**src/rtl/rx_uart_cfg.sv**
```systemverilog
// Configurable UART receiver: 2-flop synchroniser, 3-sample majority bit decision,
// runtime baud divisor, optional parity, 1/2 stop bits, show-ahead output FIFO.
module rx_uart_cfg #(
  parameter int DATA_BITS  = 8,
  parameter int PARITY     = 0,
  parameter int STOP_BITS  = 1,
  parameter int DIV_W      = 16,
  parameter int FIFO_DEPTH = 4
) (
  input  logic                 clk,
  input  logic                 rst,
  input  logic                 rx_i,
  input  logic                 en_i,
  input  logic [DIV_W-1:0]     baud_div_i,
  output logic [DATA_BITS-1:0] rx_data_o,
  output logic                 rx_perr_o,
  output logic                 rx_ferr_o,
  output logic                 rx_vld_o,
  input  logic                 rx_rdy_i,
  output logic                 overrun_o,
  input  logic                 clr_i,
  output logic                 rts_n_o
);

  localparam int AW = $clog2(FIFO_DEPTH);
  localparam int BW = $clog2(DATA_BITS);
  localparam int EW = DATA_BITS + 2;

  typedef enum logic [2:0] {S_IDLE, S_START, S_DATA, S_PARITY, S_STOP, S_PUSH} state_t;

  state_t               state;
  logic                 rx_m, rxs, rxs_d;
  logic [DIV_W-1:0]     div_q, bc, half;
  logic                 smp0, smp1;
  logic [DATA_BITS-1:0] shreg;
  logic [BW-1:0]        bit_idx;
  logic                 stop_idx;
  logic                 perr, ferr;
  logic                 at_s0, at_s1, at_dec, wrap, maj, fall;

  always_ff @(posedge clk) begin
    if (rst) begin
      rx_m  <= 1'b1;
      rxs   <= 1'b1;
      rxs_d <= 1'b1;
    end else begin
      rx_m  <= rx_i;
      rxs   <= rx_m;
      rxs_d <= rxs;
    end
  end

  always_comb begin
    half   = div_q >> 1;
    at_s0  = (bc == half - DIV_W'(1));
    at_s1  = (bc == half);
    at_dec = (bc == half + DIV_W'(1));
    wrap   = (bc == div_q - DIV_W'(1));
    maj    = (smp0 & smp1) | (smp0 & rxs) | (smp1 & rxs);
    fall   = rxs_d & ~rxs & en_i;
  end

  always_ff @(posedge clk) begin
    if (rst) begin
      state    <= S_IDLE;
      bc       <= '0;
      div_q    <= '0;
      smp0     <= 1'b1;
      smp1     <= 1'b1;
      shreg    <= '0;
      bit_idx  <= '0;
      stop_idx <= 1'b0;
      perr     <= 1'b0;
      ferr     <= 1'b0;
    end else if (!en_i) begin
      state <= S_IDLE;
    end else begin
      if (at_s0) smp0 <= rxs;
      if (at_s1) smp1 <= rxs;
      bc <= wrap ? '0 : bc + DIV_W'(1);
      case (state)
        S_IDLE: begin
          bc <= '0;
          if (fall) begin
            state    <= S_START;
            div_q    <= baud_div_i;
            bit_idx  <= '0;
            stop_idx <= 1'b0;
            perr     <= 1'b0;
            ferr     <= 1'b0;
          end
        end
        S_START: begin
          if (at_dec && maj) state <= S_IDLE;
          else if (wrap)     state <= S_DATA;
        end
        S_DATA: begin
          // LSB-first shift: after DATA_BITS shifts the first bit sits at position 0
          if (at_dec) shreg <= {maj, shreg[DATA_BITS-1:1]};
          if (wrap) begin
            if (bit_idx == BW'(DATA_BITS - 1)) state <= (PARITY != 0) ? S_PARITY : S_STOP;
            else bit_idx <= bit_idx + BW'(1);
          end
        end
        S_PARITY: begin
          if (at_dec) perr <= (^shreg) ^ maj ^ (PARITY == 2);
          if (wrap)   state <= S_STOP;
        end
        S_STOP: begin
          // last stop decision pushes immediately so the next start edge is not missed
          if (at_dec) begin
            if (!maj) ferr <= 1'b1;
            if (stop_idx == 1'(STOP_BITS - 1)) state <= S_PUSH;
          end else if (wrap) begin
            stop_idx <= 1'b1;
          end
        end
        S_PUSH:  state <= S_IDLE;
        default: state <= S_IDLE;
      endcase
    end
  end

  logic [EW-1:0] mem [FIFO_DEPTH];
  logic [AW-1:0] wp, rp;
  logic [AW:0]   cnt, cnt_nxt;
  logic          push, pop, full, push_ok;

  always_comb begin
    push    = (state == S_PUSH) && en_i;
    pop     = (cnt != '0) && rx_rdy_i;
    full    = (cnt == (AW+1)'(FIFO_DEPTH));
    push_ok = push && (!full || pop);
    cnt_nxt = cnt + {{AW{1'b0}}, push_ok} - {{AW{1'b0}}, pop};
  end

  always_ff @(posedge clk) begin
    if (push_ok) mem[wp] <= {perr, ferr, shreg};
  end

  always_ff @(posedge clk) begin
    if (rst) begin
      wp        <= '0;
      rp        <= '0;
      cnt       <= '0;
      overrun_o <= 1'b0;
      rts_n_o   <= 1'b1;
    end else begin
      if (push_ok) wp <= wp + AW'(1);
      if (pop)     rp <= rp + AW'(1);
      cnt <= cnt_nxt;
      if (push && full && !pop) overrun_o <= 1'b1;
      else if (clr_i)           overrun_o <= 1'b0;
      rts_n_o <= (cnt_nxt > (AW+1)'(FIFO_DEPTH - 2));
    end
  end

  // head is masked while empty so the outputs read zero after reset
  always_comb begin
    rx_vld_o = (cnt != '0);
    {rx_perr_o, rx_ferr_o, rx_data_o} = rx_vld_o ? mem[rp] : '0;
  end

endmodule

```
**config.mk**
```make
export PLATFORM = ihp-sg13g2
export DESIGN_NAME = rx_uart_cfg
export DESIGN_NICKNAME = d
export VERILOG_FILES = /design/src/rtl/rx_uart_cfg.sv
export SDC_FILE = /design/constraint.sdc
export NUM_CORES = 1
export LEC_CHECK = 0
export BUFFER_PORTS_ARGS = -buffer_cell sg13g2_buf_2
export CORE_UTILIZATION = 30
export CTS_CLUSTER_DIAMETER = 150
export DETAILED_ROUTE_END_ITERATION = 8
export PLACE_DENSITY = 0.44
export SLEW_MARGIN = 10
export SYNTH_ARGS = -nofsm -noshare
export SYNTH_HDL_FRONTEND = slang
export SYNTH_SLANG_ARGS = --single-unit
export TNS_END_PERCENT = 30
```
**constraint.sdc**
```tcl
create_clock -name clk -period 2.7 [get_ports clk]
set_clock_uncertainty 0.15 [all_clocks]
set_input_delay 0.27 -clock clk [delete_from_list [all_inputs] [get_ports clk]]
set_output_delay 0.27 -clock clk [all_outputs]
set_load 0.005 [all_outputs]
```
# After elaboration in Yosys (flattened, before gate mapping)

Memories as Yosys holds them, arrays and structs flattened. A register that Yosys moved wholly into a read port is not among the register bits.
Index checks and enable logic that the tools add are counted.

Mux-type cells: 31
Equal/unequal tests: 23
Add/sub/neg operators: 9
Reduce and logical (&&, ||, !) cells: 26
Bitwise operators: 10
$lt $le $gt $ge: 1

Operators with widths:

| kind                  | number |
|---|---|
| $eq 16x16->1          | 3 |
| $mux 3                | 11 |
| $mux 16               | 2 |
| $ne 2x2->1 const B    | 11 |
| $add 15x1->16 const B | 1 |
| $add 16x1->16 const B | 1 |
| $eq 16x15->1          | 1 |
| $sub 15x1->16 const B | 1 |
| $sub 16x1->16 const B | 1 |
| $pmux 3 s5            | 1 |
| $reduce_and 5->1      | 3 |
| $eq 3x3->1 const B    | 4 |
| $mux 1                | 10 |
| $mux 10               | 1 |
| $reduce_bool 2->1     | 4 |
| $reduce_xor 8->1      | 1 |
| $reduce_and 7->1      | 1 |
| $eq 3x2->1 const B    | 2 |
| $logic_and 1x1->1     | 6 |
| $pmux 1 s2            | 3 |
| $pmux 3 s2            | 1 |
| $reduce_and 3->1      | 2 |
| $and 1x1->1           | 5 |
| $add 2x1->2 const B   | 2 |
| other kinds (17)      | 22 |

Bits in writable memories: 40
Word-level logic and storage cells: 119
Input port bits: 22
Output and inout port bits: 13
Memories kept: 1
Flip-flop bits (word level): 63

Memory list:

| memory | words | bits a word | read ports | clocked after memory_dff | write ports | RTL line | source |
|---|---|---|---|---|---|---|---|
| mem    | 4     | 10          | 1          | 1                        | 1           | 124      | `logic [EW-1:0] mem [FIFO_DEPTH];` |

# Logic depth before layout (Yosys ltp)

Gate-level depths: netlist (run 1).

Depth after elaboration: 7
Depth in mapped cells: 12
Mapped depth without buffers: 8

# Worst setup path before layout (run 1)

No wires, ideal clock.

Path type: register to register
From: register div_q[6]
To: register bc[12]
Arrival: 1601 ps
Buffers on the path: 3
Required time: 2431 ps
Setup time: 119 ps
Stages on the path, launching flop included: 12
Clock period less this slack: 1871 ps
Path slack: 829 ps
Path through: dfrbpq_1 -> buf_16 -> nor4_2 -> and4_1 -> mux2_1 -> a22oi_1 -> or4_1 -> or4_1 -> a22oi_1 -> buf_8 -> buf_16 -> nor2_2

Longest elaborated chain between the ends: 4

RTL lines:

| item                     | RTL line | source |
|---|---|---|
| start: declaration       | 33       | `logic [DIV_W-1:0] div_q, bc, half;` |
| start signal: assignment | 86       | `div_q <= baud_div_i;` |
| $sub 16x1->16            | 58       | `wrap = (bc == div_q - DIV_W'(1));` |
| $eq 16x16->1             | 58       |  |
| $mux 16                  | 80       | `bc <= wrap ? '0 : bc + DIV_W'(1);` |
| $mux 16                  | 81       | `case (state)` |
| end signal: assignment   | 80       |  |
| end: declaration         | 33       |  |

No other way between the ends.
A chain may end at the register's enable or synchronous reset.

# Final worst setup path (run 1)

From: register div_q[7]
To: register bc[5]

Same word-level chain as after synthesis.

==> summary.txt, run 1 <==
Final layout
  • Area grow syn2layout: 14.0%
  • Finished Layout Cells: 881
  • # diodes: 0
  • Fin util: 35.0%
  • Multi-input gate area in the final layout: 0.00610 mm²
  • Finished Cell Area: 0.0138 mm²
  • Filler cells: 2558
  • Fin nets: 898
  • Share of layout cells above drive strength 1: 7.83%
  • FF+latch area: 0.00514 mm²

Clock network
  • Post-cts sizing count: 0
  • H-Tree Depth: 4
  • CTS max path bufs: 2
  • Clock transition at path regs: 0.03 ns
  • Skew-Pair Late Insertion Delay: 0.30 ns
  • Hold buffer count at cts: 14
  • Postcts setup bufs: 0
  • CTS root buf: buf_8
  • CTS Sinks: 105
  • Cts bufs inserted: 17
  • CTS tree: built

Worst setup path
  • Worst r2r dst: bc[5]$_SDFFE_PP0P_
  • WP data arrival: 2.44 ns
  • Critical-path cell list: nor4_2, and4_1, mux2_1, a22oi_1, or4_1, or4_1, a22oi_1, buf_2, nor2_1
  • CP max stage cell: a22oi_1
  • WP buf/inv: 1
  • Worst path top cell family by delay: simple AND/OR/NAND/NOR gates
  • Worst r2r path cells: 9
  • Max FO, Critical Path: 8
  • WP data required: 2.73 ns
  • CP endpoint kind: flop
  • Reg-to-Reg Start: div_q[7]$_SDFFE_PP0P_
  • Startpoint types: flop
  • WS Path Type: reg2reg
  • Max incr delay on CP: 0.34 ns
  • Worst setup path startpoint: div_q[7]$_SDFFE_PP0P_
  • Reg2Reg Setup Slack: 0.29 ns

Die
  • Core Area: 0.0394 mm²
  • Die Wd: 236 µm
  • TAP cells: 0
  • Overall die height: 236 µm
  • Num ports: 35
  • FP Rows: 52
  • Die area: 0.0557 mm²
  • Starting Density: 30.7%

Pwr
  • Power Density: 265 mW/mm²
  • Leak: 1.66 µW
  • Worst vdd ir: 15.3 mV

Global route
  • First-pass GRT wire length: 37.0 mm
  • GRT overflow: 0
  • Pin count of the biggest net entering global routing: 17
  • Vias in the first global route: 5518
  • Initial antenna violation count: 0
  • GRT Total Usage: 5.83%

Drt
  • Initial drt markers: 370
  • Final ANT Viol Nets: 0
  • Via density: 5.84
  • WL final: 23.7 mm
  • Vias: 5141
  • DRC viols: 0
  • Avg WL per Cell: 26.9 µm
  • Drt pass-1 iters: 4

Timing
  • Max_slew headroom: 78.2%
  • Final Max Tran Viols: 0
  • Fin crit share: 89.2%
  • RSZ-0062 raised after global routing: false
  • Minimum clock period: 2.41 ns
  • Worst Tran Pin Value: 0.546 ns
  • Max-fanout violation count: 1
  • Minimum hold slack: 0.00832 ns
  • Setup TNS: 0 ns
  • Fmax: 0.415 GHz
  • Final setup fails: 0
  • Final hold vios: 0

Run
  • Max cap viols: 0

Synth
  • Yosys cell types: 35
  • Synth Cell Area: 0.0121 mm²
  • Synth Instances: 737
  • Area contributors post-synth: dfrbpq_1 42%, mux2_1 8.8%, xnor2_1 4.9%
  • Yosys warns: 1
  • Post-Syn Area per Cell: 16.4 µm²
  • Top FF cell, synth: dfrbpq_1
  • Most area-hungry cell type in the Yosys netlist: dfrbpq_1
  • Sequential share of the synthesized area: 42.4%
  • Synthesis-stage register bit count: 105
  • Synth top area share: 42.4%

Worst hold path
  • Worst Hold End: div_q[14]$_SDFFE_PP0P_
  • Hold Crit Depth: 3
  • Hold_sp: baud_div_i[14]
  • HP Class: in2reg

Placed design
  • Post-DP Area: 0.0128 mm²
  • Placed wire-length estimate: 18.5 mm
  • Placed insts: 843
  • Placer congestion estimate: 0.491
  • Port-buffer cells: 34

Status
  • Status: finished with violations
  • Violated checks: fanout limit
[state kept, by name, indices dropped and copies added, names as in the netlist, 2 cells and up, named ones only]
register,count
bit_idx,3
shreg,8
state,3
div_q,16
wp,2
mem,40
rp,2
cnt,3
bc,16
[report_power, final]
part,internal [µW],switching [µW]
logic,70.4,103
clock network,895,479
registers,2110,7.80
[worst max-delay path by stage]
stage | endpoint | slack [ns] | cells after the start
floorplan | bc[12]$_SDFFE_PP0P_ | 0.83 | 11
global placement | bc[5]$_SDFFE_PP0P_ | 0.28 | 10
detailed placement | bc[5]$_SDFFE_PP0P_ | 0.25 | 10
CTS | bc[12]$_SDFFE_PP0P_ | 0.25 | 10
global route | bc[5]$_SDFFE_PP0P_ | 0.11 | 10
finish | bc[5]$_SDFFE_PP0P_ | 0.29 | 9
[layout make-up]
cell class,count,area share [%]
multi-input combinational,527,44.2
sequential,105,37.2
timing repair buffer,95,6.39
tie,105,5.52
clock buffer,17,5.43
inverter,25,0.985
clock inverter,7,0.276
[cells by family after synthesis]
kind of cell           share of synthesized area, %
AND/OR/NAND/NOR                                23.7
XOR/XNOR                                       7.79
AO/OA/AOI/OAI                                  6.90
other                                        0.0599
buffers and inverters                          7.17
flip-flops                                     42.4
multiplexers                                   12.0
[metrics by stage]
| stage | power (µW) | setup WS, ns |
|---|---|---|
| global placement | 2290 | 0.277 |
| CTS | 3700 | 0.245 |
| floorplan | 2250 | 0.829 |
| global route | 3780 | 0.109 |
| detailed placement | 2290 | 0.251 |
| finish | 3660 | 0.292 |
[placed cells by master (no fill, tap or decap), drive strengths merged, types with 6 or more instances in the layout]
master,netlist,routed
a21oi,40,40
a221oi,6,6
a22oi,8,8
and2,30,30
and3,8,8
and4,8,8
buf,79,98
dfrbpq,105,105
dlygate4sd3,0,14
inv,25,32
mux2,59,59
mux4,10,10
nand2,66,66
nand2b,15,15
nand3,26,26
nand3b,6,6
nand4,20,20
nor2,56,56
nor2b,18,18
nor3,20,20
nor4,11,11
o21ai,26,26
or2,12,12
or4,7,7
tiehi,1,105
xnor2,41,41
xor2,24,24
[metal layers]
| metal | part of all wire, % | up-vias | global-route usage (%) | wire, µm |
|---|---|---|---|---|
| Metal1 | - | 2773 | - | - |
| Metal2 | 49 | 2301 | 12.9 | 11500 |
| Metal3 | 50 | 67 | 10.5 | 11700 |
| Metal4 | 1.6 | 0 | 0.0468 | 383 |
| Metal5 | 0 | - | 0 | 0 |
[worst register-to-register path: stages (launching register included)]
cell      delay (ns)
dfrbpq_1        0.22
nor4_2          0.33
and4_1          0.27
mux2_1          0.12
a22oi_1         0.10
or4_1           0.21
or4_1           0.23
a22oi_1         0.34
buf_2           0.26
nor2_1          0.06
[Yosys cell counts, drive strengths merged (10+ instances only)]
library cell,number
nand3,26
mux2,59
inv,25
nor4,11
mux4,10
buf,79
nand2b,15
xnor2,41
nor2,56
nor2b,18
nand2,66
a21oi,40
and2,30
dfrbpq,105
nor3,20
xor2,24
o21ai,26
nand4,20
or2,12
No activity file was read; power rests on OpenSTA's default activity.
==> run 2, diff against run 1 <==
--- a/config.mk
+++ b/config.mk
@@ -6,10 +6,10 @@
 export NUM_CORES = 1
 export LEC_CHECK = 0
 export BUFFER_PORTS_ARGS = -buffer_cell sg13g2_buf_2
-export CORE_UTILIZATION = 30
+export CORE_UTILIZATION = 54
 export CTS_CLUSTER_DIAMETER = 150
 export DETAILED_ROUTE_END_ITERATION = 8
-export PLACE_DENSITY = 0.44
+export PLACE_DENSITY = 0.72
 export SLEW_MARGIN = 10
 export SYNTH_ARGS = -nofsm -noshare
 export SYNTH_HDL_FRONTEND = slang
==> summary.txt, run 2 (synthesized netlist as in run 1, its figures left out) <==
Status
  • Status: finished with violations (unchanged)
  • Violated checks: fanout limit (unchanged)

Drt
  • Metal3 Routed Length: 7.77 mm (was 11.7 mm)
  • Metal4 routed WL: 972 µm (was 383 µm)
  • Final ANT Viol Nets: 0 (unchanged)
  • Drt pass-1 iters: 4 (unchanged)
  • Initial drt markers: 339 (was 370)
  • Via density: 5.90 (was 5.84)
  • Avg WL per Cell: 23.1 µm (was 26.9 µm)
  • Vias: 5208 (was 5141)
  • DRC viols: 0 (unchanged)
  • WL final: 20.4 mm (was 23.7 mm)
  • Metal2 WL: 11.6 mm (was 11.5 mm)

Worst setup path
  • Worst setup path startpoint: div_q[5]$_SDFFE_PP0P_ (was div_q[7]$_SDFFE_PP0P_)
  • Worst r2r dst: shreg[7]$_SDFFE_PP0P_ (was bc[5]$_SDFFE_PP0P_)
  • Max FO, Critical Path: 8 (unchanged)
  • WP data arrival: 2.40 ns (was 2.44 ns)
  • Reg-to-Reg Start: div_q[5]$_SDFFE_PP0P_ (was div_q[7]$_SDFFE_PP0P_)
  • CP endpoint kind: flop (unchanged)
  • WP data required: 2.74 ns (was 2.73 ns)
  • Startpoint types: flop (unchanged)
  • Reg2Reg Setup Slack: 0.33 ns (was 0.29 ns)
  • Worst r2r path cells: 11 (was 9)
  • End of the critical path: shreg[7]$_SDFFE_PP0P_ (was bc[5]$_SDFFE_PP0P_)
  • WS Path Type: reg2reg (unchanged)

Die
  • Overall die height: 185 µm (was 236 µm)
  • Die Wd: 185 µm (was 236 µm)
  • Die area: 0.0342 mm² (was 0.0557 mm²)
  • Num ports: 35 (unchanged)
  • Starting Density: 55.1% (was 30.7%)
  • Core Area: 0.0220 mm² (was 0.0394 mm²)
  • TAP cells: 0 (unchanged)
  • FP Rows: 39 (was 52)

Pwr
  • Logic pwr share: 4.8% (was 4.7%)
  • Worst vdd ir: 5.50 mV (was 15.3 mV)
  • Leak: 0.580 µW (was 1.66 µW)
  • Sw Ratio: 15.2% (was 16.1%)
  • Clk pwr share: 37.0% (was 37.5%)
  • Power Density: 262 mW/mm² (was 265 mW/mm²)
  • Internal power: 3080 µW (was 3070 µW)
  • Switch Pwr: 551 µW (was 590 µW)
  • Sequential share of power: 58.3% (was 57.7%)

Placed design
  • Port-buffer cells: 34 (unchanged)
  • Placed wire-length estimate: 16.0 mm (was 18.5 mm)
  • Placed insts: 841 (was 843)
  • Post-DP Area: 0.0128 mm² (about the same)
  • Placer congestion estimate: 0.495 (was 0.491)

Global route
  • Pin count of the biggest net entering global routing: 17 (unchanged)
  • First-pass GRT wire length: 33.3 mm (was 37.0 mm)
  • Vias in the first global route: 5314 (was 5518)
  • Initial antenna violation count: 0 (unchanged)
  • GRT Total Usage: 8.38% (was 5.83%)
  • GRT overflow: 0 (unchanged)

Timing
  • Max-fanout violation count: 1 (unchanged)
  • RSZ-0062 raised after global routing: false (unchanged)
  • Final hold vios: 0 (unchanged)
  • Minimum hold slack: 0.0327 ns (was 0.00832 ns)
  • Max_slew headroom: 82.1% (was 78.2%)
  • Minimum clock period: 2.37 ns (was 2.41 ns)
  • Final Max Tran Viols: 0 (unchanged)
  • Fmax: 0.423 GHz (was 0.415 GHz)
  • Setup TNS: 0 ns (unchanged)
  • Final setup fails: 0 (unchanged)
  • Fin crit share: 87.6% (was 89.2%)
  • Worst Tran Pin Value: 0.449 ns (was 0.546 ns)

Worst hold path
  • Hold_sp: clr_i (was baud_div_i[14])
  • HP Class: in2reg (unchanged)

Final layout
  • Largest register by flop count: mem (unchanged)
  • Finished Layout Cells: 883 (was 881)
  • Fin nets: 900 (was 898)
  • Fin util: 63.0% (was 35.0%)
  • Finished Cell Area: 0.0139 mm² (was 0.0138 mm²)
  • Filler cells: 1137 (was 2558)
  • Area grow syn2layout: 14.3% (was 14.0%)
  • Regs by FF count: mem: 40 flops, bc: 16 flops, div_q: 16 flops (unchanged)
  • Share of layout cells above drive strength 1: 7.59% (was 7.83%)
  • Max reg flops: 40 (unchanged)
  • Most frequent cells in the layout: 105 x dfrbpq_1, 105 x tiehi, 66 x nand2_1 (unchanged)
  • # diodes: 0 (unchanged)

Clock network
  • Skew-Pair Late Insertion Delay: 0.31 ns (was 0.30 ns)
  • CTS max path bufs: 2 (unchanged)
  • CTS Sinks: 105 (unchanged)
  • H-Tree Depth: 4 (unchanged)
  • Post-cts sizing count: 0 (unchanged)
  • Cts bufs inserted: 17 (unchanged)
  • CTS tree: built (unchanged)
  • Clock transition at path regs: 0.03 ns (about the same)
  • CTS root buf: buf_8 (unchanged)

Run
  • Max cap viols: 0 (unchanged)
## run 2: changes by cell type in the layout (fill, tap and decap cells not counted)
| cell | previous run | this run |
|---|---|---|
| dlygate4sd3_1 | 14 | 18 |
| buf_2 | 36 | 34 |
## run 2: what timing repair did
item,CTS,global route
setup buffers,0,0
endpoints found under the hold margin,18,0
hold buffers,18,0
## run 2: worst max-delay path, cell delays in order (launching register included)
cell and delay (ns):
dfrbpq_1 0.18, buf_1 0.15, buf_1 0.20, nand4_1 0.28, nor2_2 0.17, nand4_1 0.17
a22oi_1 0.13, nand4_1 0.17, nor3_1 0.14, buf_1 0.23, mux2_1 0.21, and2_1 0.07
## run 2: through the flow
step	setup slack, ns	power, µW
3_3_place_gp	0.454	2280
4_1_cts	0.379	3650
5_1_grt	0.182	3740
6_report	0.334	3630
2_1_floorplan	0.829	2250
3_5_place_dp	0.379	2290
## run 2: how the worst min path moves through the flow
stage / cells past startpoint / slack (ns) / end
after global routing: 4 / 0.03 / overrun_o$_SDFFE_PP0P_
after CTS: 4 / 0.004 / overrun_o$_SDFFE_PP0P_
after floorplan: 2 / 0.12 / stop_idx$_SDFFE_PP0P_
final: 4 / 0.03 / overrun_o$_SDFFE_PP0P_
after global placement: 1 / 0.12 / rxs$_SDFF_PP1_
after detailed placement: 1 / 0.13 / rxs$_SDFF_PP1_
## run 2: layout make-up
| type | instances | area [µm²] | area share (%) |
|---|---|---|---|
| inverters | 25 | 136 | 0.982 |
| multi-input cells | 527 | 6100 | 44.0 |
| tie cells | 105 | 762 | 5.50 |
| flip-flops and latches | 105 | 5140 | 37.1 |
| repair buffers | 97 | 929 | 6.70 |
| clock buffers | 17 | 749 | 5.41 |
| clock inverters | 7 | 38.1 | 0.275 |
## run 2: per-layer routing
metal | part of all wire, % | track usage [%] | vias up
Metal5 | 0 | 0 | -
Metal4 | 4.8 | 0.619 | 0
Metal3 | 38 | 11.5 | 160
Metal2 | 57 | 22.7 | 2276
Metal1 | - | - | 2772
## run 2: power by group through the flow
stage	clock network [µW]	logic [µW]	registers, µW
after global routing	1430	193	2110
after floorplan	0	126	2130
after CTS	1370	170	2110
after detailed placement	0	154	2130
final	1340	173	2110
after global placement	0	150	2130
==> run 3, diff against run 2 <==
--- a/config.mk
+++ b/config.mk
@@ -6,10 +6,12 @@
 export NUM_CORES = 1
 export LEC_CHECK = 0
 export BUFFER_PORTS_ARGS = -buffer_cell sg13g2_buf_2
+export CORE_MARGIN = 20
 export CORE_UTILIZATION = 54
 export CTS_CLUSTER_DIAMETER = 150
 export DETAILED_ROUTE_END_ITERATION = 8
 export PLACE_DENSITY = 0.72
+export REMOVE_ABC_BUFFERS = 1
 export SLEW_MARGIN = 10
 export SYNTH_ARGS = -nofsm -noshare
 export SYNTH_HDL_FRONTEND = slang
==> summary.txt, run 3 (synthesized netlist as in run 1, its figures left out) <==
Run
  • Max cap viols: 0 (unchanged)

Status
  • Violated checks: fanout limit (unchanged)
  • Status: finished with violations (unchanged)

Timing
  • Minimum clock period: 2.50 ns (was 2.37 ns)
  • Max-fanout violation count: 1 (unchanged)
  • Setup TNS: 0 ns (unchanged)
  • Fmax: 0.400 GHz (was 0.423 GHz)
  • Final setup fails: 0 (unchanged)
  • Final Max Tran Viols: 0 (unchanged)
  • Worst Tran Pin Value: 0.453 ns (was 0.449 ns)
  • Fin crit share: 92.5% (was 87.6%)
  • Max_slew headroom: 82.0% (was 82.1%)
  • RSZ-0062 raised after global routing: false (unchanged)
  • Final hold vios: 0 (unchanged)

Final layout
  • Area grow syn2layout: 14.0% (was 14.3%)
  • Most frequent cells in the layout: 105 x dfrbpq_1, 105 x tiehi, 66 x nand2_1 (unchanged)
  • Max reg flops: 40 (unchanged)
  • Finished Layout Cells: 878 (was 883)
  • Regs by FF count: mem: 40 flops, bc: 16 flops, div_q: 16 flops (unchanged)
  • # diodes: 0 (unchanged)
  • Share of layout cells above drive strength 1: 7.86% (was 7.59%)
  • Largest register by flop count: mem (unchanged)
  • Fin nets: 895 (was 900)

Drt
  • Metal4 routed WL: 917 µm (was 972 µm)
  • Metal2 WL: 11.8 mm (was 11.6 mm)
  • Avg WL per Cell: 24.6 µm (was 23.1 µm)
  • WL final: 21.6 mm (was 20.4 mm)
  • Drt pass-1 iters: 4 (unchanged)
  • DRC viols: 0 (unchanged)
  • Vias: 5340 (was 5208)
  • Metal3 Routed Length: 8.83 mm (was 7.77 mm)
  • Final ANT Viol Nets: 0 (unchanged)
  • Initial drt markers: 335 (was 339)
  • Via density: 6.08 (was 5.90)

Pwr
  • Power Density: 263 mW/mm² (was 262 mW/mm²)
  • Sequential share of power: 58.1% (was 58.3%)
  • Worst vdd ir: 3.09 mV (was 5.50 mV)
  • Sw Ratio: 15.5% (was 15.2%)
  • Internal power: 3070 µW (was 3080 µW)
  • Clk pwr share: 37.1% (was 37.0%)
  • Switch Pwr: 564 µW (was 551 µW)
  • Leak: 0.557 µW (was 0.580 µW)
  • Logic pwr share: 4.8% (about the same)

Clock network
  • Clock transition at path regs: 0.03 ns (about the same)
  • CTS Sinks: 105 (unchanged)
  • Cts bufs inserted: 17 (unchanged)
  • Skew-Pair Late Insertion Delay: 0.30 ns (was 0.31 ns)
  • CTS max path bufs: 2 (unchanged)
  • CTS tree: built (unchanged)
  • CTS root buf: buf_8 (unchanged)
  • H-Tree Depth: 4 (unchanged)
  • Postcts setup bufs: 0 (unchanged)

Die
  • Die area: 0.0360 mm² (was 0.0342 mm²)
  • Core Area: 0.0214 mm² (was 0.0220 mm²)
  • Die Wd: 190 µm (was 185 µm)
  • TAP cells: 0 (unchanged)
  • FP Rows: 38 (was 39)
  • Starting Density: 56.5% (was 55.1%)
  • Num ports: 35 (unchanged)
  • Overall die height: 190 µm (was 185 µm)

Global route
  • GRT Total Usage: 8.21% (was 8.38%)
  • First-pass GRT wire length: 34.5 mm (was 33.3 mm)
  • Initial antenna violation count: 0 (unchanged)
  • Pin count of the biggest net entering global routing: 17 (unchanged)
  • Vias in the first global route: 5255 (was 5314)
  • GRT overflow: 0 (unchanged)

Worst setup path
  • WP data arrival: 2.54 ns (was 2.40 ns)
  • CP max stage cell: nand4_1 (unchanged)
  • Max incr delay on CP: 0.28 ns (about the same)
  • Startpoint types: flop (unchanged)
  • CP dominant cell by count: buf_1
  • WP data required: 2.74 ns (about the same)
  • WS Path Type: reg2reg (unchanged)
  • Max FO, Critical Path: 8 (unchanged)
  • CP endpoint kind: flop (unchanged)
  • Critical-path cell list: buf_1, buf_1, xnor2_1, nor2b_1, nand4_1, a22oi_1, nand4_1, nor3_1, buf_1, mux2_1, and2_1 (was buf_1, buf_1, nand4_1, nor2_2, nand4_1, a22oi_1, nand4_1, nor3_1, buf_1, mux2_1, and2_1)

Worst hold path
  • HP Class: in2reg (unchanged)

Placed design
  • Placer congestion estimate: 0.522 (was 0.495)
  • Port-buffer cells: 34 (unchanged)
  • Placed insts: 837 (was 841)
  • Placed wire-length estimate: 16.9 mm (was 16.0 mm)
[run 3: changes by cell type in the layout (fill, tap and decap cells not counted)]
cell,change
dlygate4sd3_1,-1
buf_2,+2
buf_1,-6
[run 3: worst paths after layout]
path                            slack, ns                     from                       to  cells past startpoint
worst min register to register       0.14  bit_idx[2]$_SDFFE_PP0P_  bit_idx[2]$_SDFFE_PP0P_                      2
worst max register to register       0.20    div_q[5]$_SDFFE_PP0P_    shreg[3]$_SDFFE_PP0P_                     11
worst max-delay path                 0.20    div_q[5]$_SDFFE_PP0P_    shreg[3]$_SDFFE_PP0P_                     11
worst min-delay path                 0.02           baud_div_i[13]   div_q[13]$_SDFFE_PP0P_                      3
[run 3: cell type report]
cell class	instances	area, µm²
clock buffer	17	749
multi-input combinational	527	6100
timing repair buffer	92	887
fill	1034	7630
tie	105	762
clock inverter	7	38.1
inverter	25	136
sequential	105	5140
[run 3: power groups by stage]
stage,Combinational (µW),Clock (µW),Sequential (µW)
after CTS,168,1380,2110
final,173,1350,2110
after global routing,191,1430,2110
after floorplan,101,0,2130
after detailed placement,153,0,2130
after global placement,149,0,2130
[run 3: metrics by stage]
stage / total power (µW) / util, % / hold WS [ns] / area [µm²] / setup WS (ns)
floorplan: 2240 / - / 0.116 / 12100 / 0.471
global placement: 2280 / 59.5 / 0.121 / 12700 / 0.403
detailed placement: 2290 / 59.5 / 0.133 / 12700 / 0.302
CTS: 3660 / 64.4 / 0.00296 / 13800 / 0.275
global route: 3730 / 64.4 / 0.00238 / 13800 / 0.0736
finish: 3640 / 64.4 / 0.0224 / 13800 / 0.202
[run 3: metal layers]
layer,vias up,global-route usage [%],part of all wire [%]
Metal1,2765,-,-
Metal2,2405,21.9,55
Metal3,167,11.9,41
Metal4,3,0.210,4.2
Metal5,-,0,0.088
[run 3: critical path, delay by kind of cell, from the launching register on]
| family | cells | cell delay (ns) |
|---|---|---|
| AND/OR/NAND/NOR | 5 | 0.86 |
| XOR/XNOR | 1 | 0.18 |
| AO/OA/AOI/OAI | 1 | 0.17 |
| multiplexers | 1 | 0.22 |
| flip-flops | 1 | 0.20 |
| buffers and inverters | 3 | 0.61 |
[run 3: what timing repair did]
action | in CTS | in global routing
endpoints found under the hold margin | 17 | 0
resized for setup | 0 | 0
hold buffers | 17 | 0
